<file path="config.mk">
export PLATFORM = asap7
export DESIGN_NAME = hdmi_rx_timing_meter
export DESIGN_NICKNAME = d
export VERILOG_FILES = /design/src/rtl/hdmi_rx_timing_meter.sv
export SDC_FILE = /design/constraint.sdc
export NUM_CORES = 1
export LEC_CHECK = 0
export ABC_AREA = 1
export BUFFER_PORTS_ARGS = -buffer_cell BUFx2_ASAP7_75t_R
export CAP_MARGIN = 5
export CORE_UTILIZATION = 45
export CORNER = WC
export DETAILED_ROUTE_END_ITERATION = 6
export GPL_ROUTABILITY_DRIVEN = 0
export GPL_TIMING_DRIVEN = 1
export PLACE_DENSITY = 0.65
export SLEW_MARGIN = 5
export SYNTH_ARGS = -nofsm -noshare
export SYNTH_HDL_FRONTEND = slang
export SYNTH_SLANG_ARGS = --single-unit
</file>
<file path="constraint.sdc">
# times in ps, capacitances in fF
create_clock -name hdmi_pclk_i -period 630 [get_ports hdmi_pclk_i]
set_input_delay 31.5 -clock hdmi_pclk_i [delete_from_list [all_inputs] [get_ports hdmi_pclk_i]]
set_output_delay 31.5 -clock hdmi_pclk_i [all_outputs]
set_load 10 [all_outputs]
</file>
<file path="src/rtl/hdmi_rx_timing_meter.sv">
// Measures ADV7611 video timing in the pixel clock domain: line/frame totals, active sizes,
// lock detection over consecutive identical frames, and a VS-timeout no-signal flag.
module hdmi_rx_timing_meter #(
  parameter int unsigned CNT_W        = 12,
  parameter bit          HS_POL       = 1'b1,
  parameter bit          VS_POL       = 1'b1,
  parameter int unsigned LOCK_FRAMES  = 2,
  parameter int unsigned TIMEOUT_CLKS = 2000000
) (
  input  logic             hdmi_pclk_i,
  input  logic             reset,
  input  logic             hdmi_hs_i,
  input  logic             hdmi_vs_i,
  input  logic             hdmi_de_i,
  output logic [CNT_W-1:0] h_total_o,
  output logic [CNT_W-1:0] h_active_o,
  output logic [CNT_W-1:0] v_total_o,
  output logic [CNT_W-1:0] v_active_o,
  output logic             frame_done_o,
  output logic             locked_o,
  output logic             no_signal_o
);

  typedef logic [CNT_W-1:0] cnt_t;

  localparam logic [3:0]  LockFrames  = 4'(LOCK_FRAMES);
  localparam logic [31:0] TimeoutClks = 32'(TIMEOUT_CLKS);

  function automatic cnt_t sat_inc(input cnt_t v);
    return (&v) ? v : v + cnt_t'(1);
  endfunction

  logic        hs1_q, vs1_q, de1_q, hs2_q, vs2_q, de2_q;
  logic        hs1_d, vs1_d, de1_d, hs2_d, vs2_d, de2_d;
  cnt_t        hcnt_q, hcnt_d, run_q, run_d, vcnt_q, vcnt_d;
  cnt_t        h_total_cur_q, h_total_cur_d, h_active_cur_q, h_active_cur_d;
  cnt_t        v_active_cur_q, v_active_cur_d;
  cnt_t        h_total_q, h_total_d, h_active_q, h_active_d;
  cnt_t        v_total_q, v_total_d, v_active_q, v_active_d;
  logic        frame_done_q, frame_done_d, locked_q, locked_d, no_signal_q, no_signal_d;
  logic        armed_q, armed_d;
  logic [3:0]  match_q, match_d;
  logic [31:0] tcnt_q, tcnt_d;

  logic hs_rise, vs_rise, de_rise, de_fall, same_tuple;
  cnt_t pub_ht, pub_ha, pub_vt, pub_va;

  assign hs_rise = hs1_q & ~hs2_q;
  assign vs_rise = vs1_q & ~vs2_q;
  assign de_rise = de1_q & ~de2_q;
  assign de_fall = ~de1_q & de2_q;

  // A DE line ending in the same cycle as VS still belongs to the closing frame.
  assign pub_ht = h_total_cur_q;
  assign pub_ha = de_fall ? run_q : h_active_cur_q;
  assign pub_va = de_fall ? sat_inc(v_active_cur_q) : v_active_cur_q;
  // vcnt holds the index of the last line; the frame has one more line than that.
  assign pub_vt = sat_inc(vcnt_q);

  assign same_tuple = (pub_ht == h_total_q) && (pub_ha == h_active_q) &&
                      (pub_vt == v_total_q) && (pub_va == v_active_q);

  always_comb begin
    hs1_d          = hdmi_hs_i ^ ~HS_POL;
    vs1_d          = hdmi_vs_i ^ ~VS_POL;
    de1_d          = hdmi_de_i;
    hs2_d          = hs1_q;
    vs2_d          = vs1_q;
    de2_d          = de1_q;
    hcnt_d         = sat_inc(hcnt_q);
    run_d          = run_q;
    vcnt_d         = vcnt_q;
    h_total_cur_d  = h_total_cur_q;
    h_active_cur_d = h_active_cur_q;
    v_active_cur_d = v_active_cur_q;
    h_total_d      = h_total_q;
    h_active_d     = h_active_q;
    v_total_d      = v_total_q;
    v_active_d     = v_active_q;
    frame_done_d   = 1'b0;
    locked_d       = locked_q;
    no_signal_d    = no_signal_q;
    armed_d        = armed_q;
    match_d        = match_q;
    tcnt_d         = (tcnt_q == TimeoutClks) ? tcnt_q : tcnt_q + 32'd1;

    if (hs_rise) begin
      h_total_cur_d = sat_inc(hcnt_q);
      hcnt_d        = '0;
      vcnt_d        = sat_inc(vcnt_q);
    end

    if (de_rise) begin
      run_d = cnt_t'(1);
    end else if (de1_q) begin
      run_d = sat_inc(run_q);
    end

    if (de_fall) begin
      h_active_cur_d = run_q;
      v_active_cur_d = sat_inc(v_active_cur_q);
    end

    if (vs_rise) begin
      tcnt_d         = '0;
      no_signal_d    = 1'b0;
      armed_d        = 1'b1;
      vcnt_d         = '0;
      h_active_cur_d = '0;
      v_active_cur_d = '0;
      if (armed_q) begin
        h_total_d    = pub_ht;
        h_active_d   = pub_ha;
        v_total_d    = pub_vt;
        v_active_d   = pub_va;
        frame_done_d = 1'b1;
        if (same_tuple) begin
          match_d  = (match_q == LockFrames) ? match_q : match_q + 4'd1;
          locked_d = (match_d == LockFrames);
        end else begin
          match_d  = '0;
          locked_d = 1'b0;
        end
      end
    end else if (tcnt_d == TimeoutClks) begin
      no_signal_d = 1'b1;
      locked_d    = 1'b0;
      h_total_d   = '0;
      h_active_d  = '0;
      v_total_d   = '0;
      v_active_d  = '0;
      match_d     = '0;
      armed_d     = 1'b0;
    end
  end

  always_ff @(posedge hdmi_pclk_i) begin
    if (reset) begin
      {hs1_q, vs1_q, de1_q, hs2_q, vs2_q, de2_q} <= '0;
      hcnt_q         <= '0;
      run_q          <= '0;
      vcnt_q         <= '0;
      h_total_cur_q  <= '0;
      h_active_cur_q <= '0;
      v_active_cur_q <= '0;
      h_total_q      <= '0;
      h_active_q     <= '0;
      v_total_q      <= '0;
      v_active_q     <= '0;
      frame_done_q   <= 1'b0;
      locked_q       <= 1'b0;
      no_signal_q    <= 1'b0;
      armed_q        <= 1'b0;
      match_q        <= '0;
      tcnt_q         <= '0;
    end else begin
      {hs1_q, vs1_q, de1_q} <= {hs1_d, vs1_d, de1_d};
      {hs2_q, vs2_q, de2_q} <= {hs2_d, vs2_d, de2_d};
      hcnt_q         <= hcnt_d;
      run_q          <= run_d;
      vcnt_q         <= vcnt_d;
      h_total_cur_q  <= h_total_cur_d;
      h_active_cur_q <= h_active_cur_d;
      v_active_cur_q <= v_active_cur_d;
      h_total_q      <= h_total_d;
      h_active_q     <= h_active_d;
      v_total_q      <= v_total_d;
      v_active_q     <= v_active_d;
      frame_done_q   <= frame_done_d;
      locked_q       <= locked_d;
      no_signal_q    <= no_signal_d;
      armed_q        <= armed_d;
      match_q        <= match_d;
      tcnt_q         <= tcnt_d;
    end
  end

  assign h_total_o    = h_total_q;
  assign h_active_o   = h_active_q;
  assign v_total_o    = v_total_q;
  assign v_active_o   = v_active_q;
  assign frame_done_o = frame_done_q;
  assign locked_o     = locked_q;
  assign no_signal_o  = no_signal_q;

endmodule

</file>
# Yosys cells after proc, flatten, opt, wreduce, memory -nomap -nowiden
# Cells that the tools add are included.
totals:
  elab_cells: 94
  inputBits: 5
  output_inout_bits: 51
  register_bits: 166
classes:
  n_reduce_logical: 16
  addsub: 6
  bitwise_logic: 10
  mux: 29
  n_eq_ne: 10
op_table:
  columns: ["cell", "n"]
  rows:
  - ["12-bit 2-to-1 mux", 14]
  - ["32-bit by 21-bit equality test with 1-bit output (second input constant)", 2]
  - ["12-bit by 1-bit adder with 12-bit output (second input constant)", 4]
  - ["12-bit equality test", 4]
  - ["12-bit AND reduction", 4]
  - ["32-bit by 1-bit adder with 32-bit output (second input constant)", 1]
  - ["32-bit 2-to-1 mux", 1]
  - ["4-bit 2-to-1 mux", 5]
  - ["1-bit 2-to-1 mux", 9]
  - ["4-bit by 2-bit equality test with 1-bit output (second input constant)", 2]
  - ["2-bit OR reduction", 4]
  - ["1-bit NOT", 6]
  - ["2-bit AND reduction", 3]
  - ["4-bit by 1-bit adder with 4-bit output (second input constant)", 1]
  - ["1-bit AND", 4]
  - ["2-bit != test (second input constant)", 2]
  - ["2-bit nonzero test", 2]
  - ["1-bit logical AND", 3]

# Longest topological paths before layout
logic_depth:
  depth_word: 10
  mapped_depth: 17
  depth_no_buf: 16

# Worst setup path before layout
# Ideal clock, no wire load.
synth_timing:
  path_type: "register to register"
  startpoint: "register tcnt_q[0]"
  endpoint: "register match_q[1]"
  path_slack_ps: -30.3
  n_path_buf: 1
  path_stages_with_launch: 17
  required_ps: 600.1
  period_less_slack_ps: 660.3
  arrival_ps: 630.5
  setup_ps: 29.9
  path_cell_list: "DFFHQNx1 > NOR2x2 > NAND2x2 > NOR2x2 > NAND2x2 > NOR2x2 > NAND2x2 > NOR2x1 > XNOR2x1 > NOR2x1 > NAND2x1 > NOR2x1 > NAND2x1 > AOI21x1 > BUFx4f > NAND2x1 > AOI21x1"
synth_between:
  elab_chain_len: 5
  word_cells_on_any_way: 6
  classes_between: "add/sub: 1; eq/ne: 2; mux: 1; reduce/logical: 2"
synth_lines:
  columns: ["item", "line", "text"]
  rows:
  - ["start, declared", "43", "logic [31:0] tcnt_q, tcnt_d;"]
  - ["start signal, assigned", "174", "tcnt_q <= tcnt_d;"]
  - ["32-bit by 1-bit adder with 32-bit output / 32-bit by 21-bit equality test with 1-bit output (equally long branches)", "85", "tcnt_d = (tcnt_q == TimeoutClks) ? tcnt_q : tcnt_q + 32'd1;"]
  - ["32-bit 2-to-1 mux *", "85", null]
  - ["32-bit by 21-bit equality test with 1-bit output *", "125", "end else if (tcnt_d == TimeoutClks) begin"]
  - ["2-bit nonzero test (no source line) *", null, null]
  - ["2-bit AND reduction (no source line) *", null, null]
  - ["end signal, assigned", "173", "match_q <= match_d;"]
  - ["end, declared", "42", "logic [3:0] match_q, match_d;"]
# Mark *: on every way between the ends. The rest lies on a longest branch, timed or not.
# A chain may end at the register's enable or synchronous reset.

# Worst setup path after layout
layout_timing:
  startpoint: "register tcnt_q[1]"
  endpoint: "register v_active_q[7] (netlist: v_active_o[7])"
layout_between:
  elab_chain_len: 5
  word_cells_on_any_way: 6
  classes_between: "add/sub: 1; eq/ne: 2; mux: 1; reduce/logical: 2"
layout_lines:
  columns: ["item", "line", "text"]
  rows:
  - ["32-bit by 1-bit adder with 32-bit output / 32-bit by 21-bit equality test with 1-bit output (equally long branches)", "85", null]
  - ["32-bit 2-to-1 mux *", "85", null]
  - ["32-bit by 21-bit equality test with 1-bit output *", "125", null]
  - ["2-bit nonzero test (no source line) *", null, null]
  - ["2-bit AND reduction (no source line) *", null, null]
  - ["end signal, assigned", "168", "v_active_q <= v_active_d;"]
  - ["end, declared", "39", "cnt_t v_total_q, v_total_d, v_active_q, v_active_d;"]
# Marked as above.

==> run_results.csv <==
group,metric,value,unit
outcome,outcome,"complete, but fails checks",
outcome,violations,"setup timing",
timing,max_freq,1582,MHz
synth,avgSynthCellArea,0.1253,sq um
routing,drt_first_iter_violations,133,
setup_path,critPathSlowestCell,"DFFHQNx1",
global_route,grt_pass1_vias,8371,
timing,relSlewSlack,26.04,%
timing,tns,-3.385,ps
floorplanning,rows,64,
setup_path,crit_path_end_kind,"flip-flop",
setup_path,critPathArrivalTime,726,ps
synth,synth_top_flop_cell,"DFFHQNx1",
routing,first_pass_iters,6,
power,p_per_area,3380,nW/um^2
timing,drv_slew,0,
timing,hold_violations,0,
setup_path,crit_family,"simple AND/OR/NAND/NOR gates",
power,ir_drop,1739,uV
setup_path,worst-path-max-fanout,9,
global_route,grt-ovfl-total,0,
routing,drcViolationCount,0,
floorplanning,start_util,45.97,%
timing,finalClockSkew,10.70,ps
setup_path,worstReg2RegStart,"tcnt_q[1]",
synth,synth_cell_types,32,
routing,vias,8864,
layout,diodes,0,
timing,fin_ws,-1.989,ps
place,dp_cells,1304,
routing,wire_per_inst,1.806,um
floorplanning,dieArea,383.1,sq um
cts,numCtsBuffers,17,
setup_path,cpPeakStageDelay,97,ps
layout,syn_to_final_growth,13.32,%
synth,synth_top_area_share,34.83,%
synth,synth-seq-cells,166,
routing,drt-vias-per-instance,6.503,
power,total_leakage_power,2046,nW
synth,synthTopCellsByArea,"DFFHQNx1 35%, NOR2x1 9.7%, NAND2x1 8.6%",
timing,tightest_slew,236.7,ps
timing,rsz0062_at_grt,"yes",
synth,netlist_area,139.0,sq um
setup_path,reg2reg_to,"v_active_o[7]",
setup_path,critPathBufInv,2,
global_route,grtUsageTotal,7.907,%
synth,ys_top_cells_by_count,"173 x INVx1, 166 x DFFHQNx1, 154 x NOR2x1",
layout,fill_cells,1601,
setup_path,path_cells,"NOR2x2 -> NAND2x2 -> NOR2x2 -> NAND2x2 -> NOR2x2 -> NAND2x2 -> XNOR2x2 -> OAI21x1 -> NOR2x1 -> NAND2x1 -> NOR2x1 -> NAND2x1 -> AOI21x1 -> BUFx6f -> BUFx6f -> OAI22x1",
cts,path_clk_slew,26,ps
setup_path,worstPathRequired,724,ps
global_route,grt_max_degree,32,
timing,min_period_over_period,100.3,%
setup_path,cp-start-kind,"flip-flop",
synth,ys_seq_area_share,34.83,%
synth,synth_fp_nets,1114,
layout,finish.net_count,1228,
place,place_hpwl,1832,um
layout,stdcell_area,157.5,sq um
worst_hold_path,hp-start,"reset",
timing,setup_viol,2,
cts,htreeDepth,4,
floorplanning,die_w,19.57,um
floorplanning,coreArea,302.3,sq um
place,place_ws,8.489,ps
floorplanning,io_pins,56,
layout,fin_cells,1363,
flow_run,maxCapViolCount,0,
routing,finalWirelength,2462,um
cts,cts_sinks,166,
timing,min_period,632.0,ps
synth,synthCells,1109,
synth,yosysMostFrequentCell,"INVx1",
layout,drive_gt1_share,26.15,%
synth,synth_top_cell_by_area,"DFFHQNx1",
worst_hold_path,hold_path_class,"input pin to flip-flop",
place,place_area,147.9,sq um
cts,worstSkewPairLatency,128,ps
setup_path,criticalPathCategory,"flip-flop to flip-flop",
synth,yosysWarnings,1,
routing,drtAntennaViolNets,0,
global_route,grt_pass1_wl,3962,um
cts,cts_tree,"done",
worst_hold_path,min_to,"de2_q",
worst_hold_path,min_path_cells,4,
place,io_buffers,55,
synth,async_reset_ff_share,0,%
cts,cts_root_buffer,"BUFx4",
setup_path,ff2ff_path_depth,16,
cts,clockBufferDepth,2,
setup_path,rrSetupSlack,-2,ps
floorplanning,die_h,19.57,um
==> cells by family (layout without fill, tap and decap cells) <==
family | count (synthesis) | count (layout) | synth area share (%)
AO/OA/AOI/OAI | 211 | 211 | 18.16
XOR/XNOR | 57 | 57 | 6.588
buffers and inverters | 218 | 344 | 7.930
flip-flops | 166 | 166 | 34.83
AND/OR/NAND/NOR | 457 | 457 | 32.50
==> sequential cells by signal (all words and copies together) (netlist names), 4 cells and up <==
| register | flops |
|---|---|
| h_active_cur_q | 12 |
| h_active_o | 12 |
| h_total_cur_q | 12 |
| h_total_o | 12 |
| hcnt_q | 12 |
| match_q | 4 |
| run_q | 12 |
| tcnt_q | 32 |
| v_active_cur_q | 12 |
| v_active_o | 12 |
| v_total_o | 12 |
| vcnt_q | 12 |
==> layer usage <==
layer	routed length (um)	GRT usage (%)	part of all wire [%]	up-vias
M7	0	0	0	-
M1	-	-	-	3728
M3	1239	16.56	50	253
M5	42	1.567	1.7	0
M4	137	1.897	5.6	52
M6	0	0	0	0
M2	1041	18.23	42	4831
==> layout make-up <==
class	count	area, sq um	share of cell area, %
clock buffer	21	4.418	2.805
tap	128	3.732	2.370
multi-input combinational	725	79.74	50.62
sequential	166	48.41	30.73
inverter	174	7.727	4.906
timing repair buffer	139	11.08	7.035
clock inverter	10	2.406	1.527
==> power breakdown <==
part | internal [mW] | switching [mW] | total [mW]
combinational | 0.0175 | 0.0303 | 0.0493
sequential | 0.250 | 0.00306 | 0.253
clock | 0.125 | 0.104 | 0.230
total | 0.393 | 0.138 | 0.532
==> timing repair <==
item	4_1_cts	5_1_grt
gates resized for setup	0	17
endpoints found under the setup margin	0	53
hold endpoints to repair	10	0
setup buffers	0	12
hold buffers	12	0
==> layout by cell type, fill, tap and decap left out, types with 2 or more instances in the layout <==
cell type	n
AND2x2	58
AND3x1	21
AO21x1	30
AO32x1	5
AOI21x1	53
BUFx10	21
BUFx2	126
BUFx3	3
BUFx4f	2
BUFx6f	5
CKINVDCx5p33	2
CKINVDCx6p67	3
DFFHQNx1	166
INVx1	170
INVx3	3
INVx5	2
NAND2x1	134
NAND2x2	7
NAND3x1	37
NOR2x1	153
NOR2x2	4
NOR3x1	24
OA211x2	6
OA21x2	11
OAI21x1	50
OAI22x1	54
OR2x2	6
OR3x1	8
OR4x1	2
XNOR2x2	4
XOR2x2	52
==> worst min-delay path, cell delays in order <==
cell and delay, ps:
BUFx2 19, BUFx2 23, BUFx2 50, NOR2x1 24
==> metrics by stage <==
| step | util (%) | hold WS [ps] | power, mW |
|---|---|---|---|
| 2_1_floorplan | - | 42.47 | 0.3026 |
| 3_3_place_gp | 48.91 | 68.60 | 0.3085 |
| 3_5_place_dp | 48.91 | 68.79 | 0.3086 |
| 4_1_cts | 51.45 | 4.263 | 0.5340 |
| 5_1_grt | 52.10 | 1.286 | 0.5467 |
| 6_report | 52.10 | 6.524 | 0.5324 |
==> how the worst max path moves through the flow <==
stage / start / end / slack (ps) / cells after the start
after global routing: tcnt_q[1] / v_active_o[7] / -23 / 16
final: tcnt_q[1] / v_active_o[7] / -2 / 16
after floorplan: tcnt_q[0] / h_active_o[6] / -29 / 15
after global placement: tcnt_q[1] / h_total_o[10] / 12 / 15
after detailed placement: tcnt_q[1] / v_total_o[3] / 8 / 15
after CTS: tcnt_q[1] / v_total_o[3] / 0.4 / 15
No activity file was read; power rests on OpenSTA's default activity.
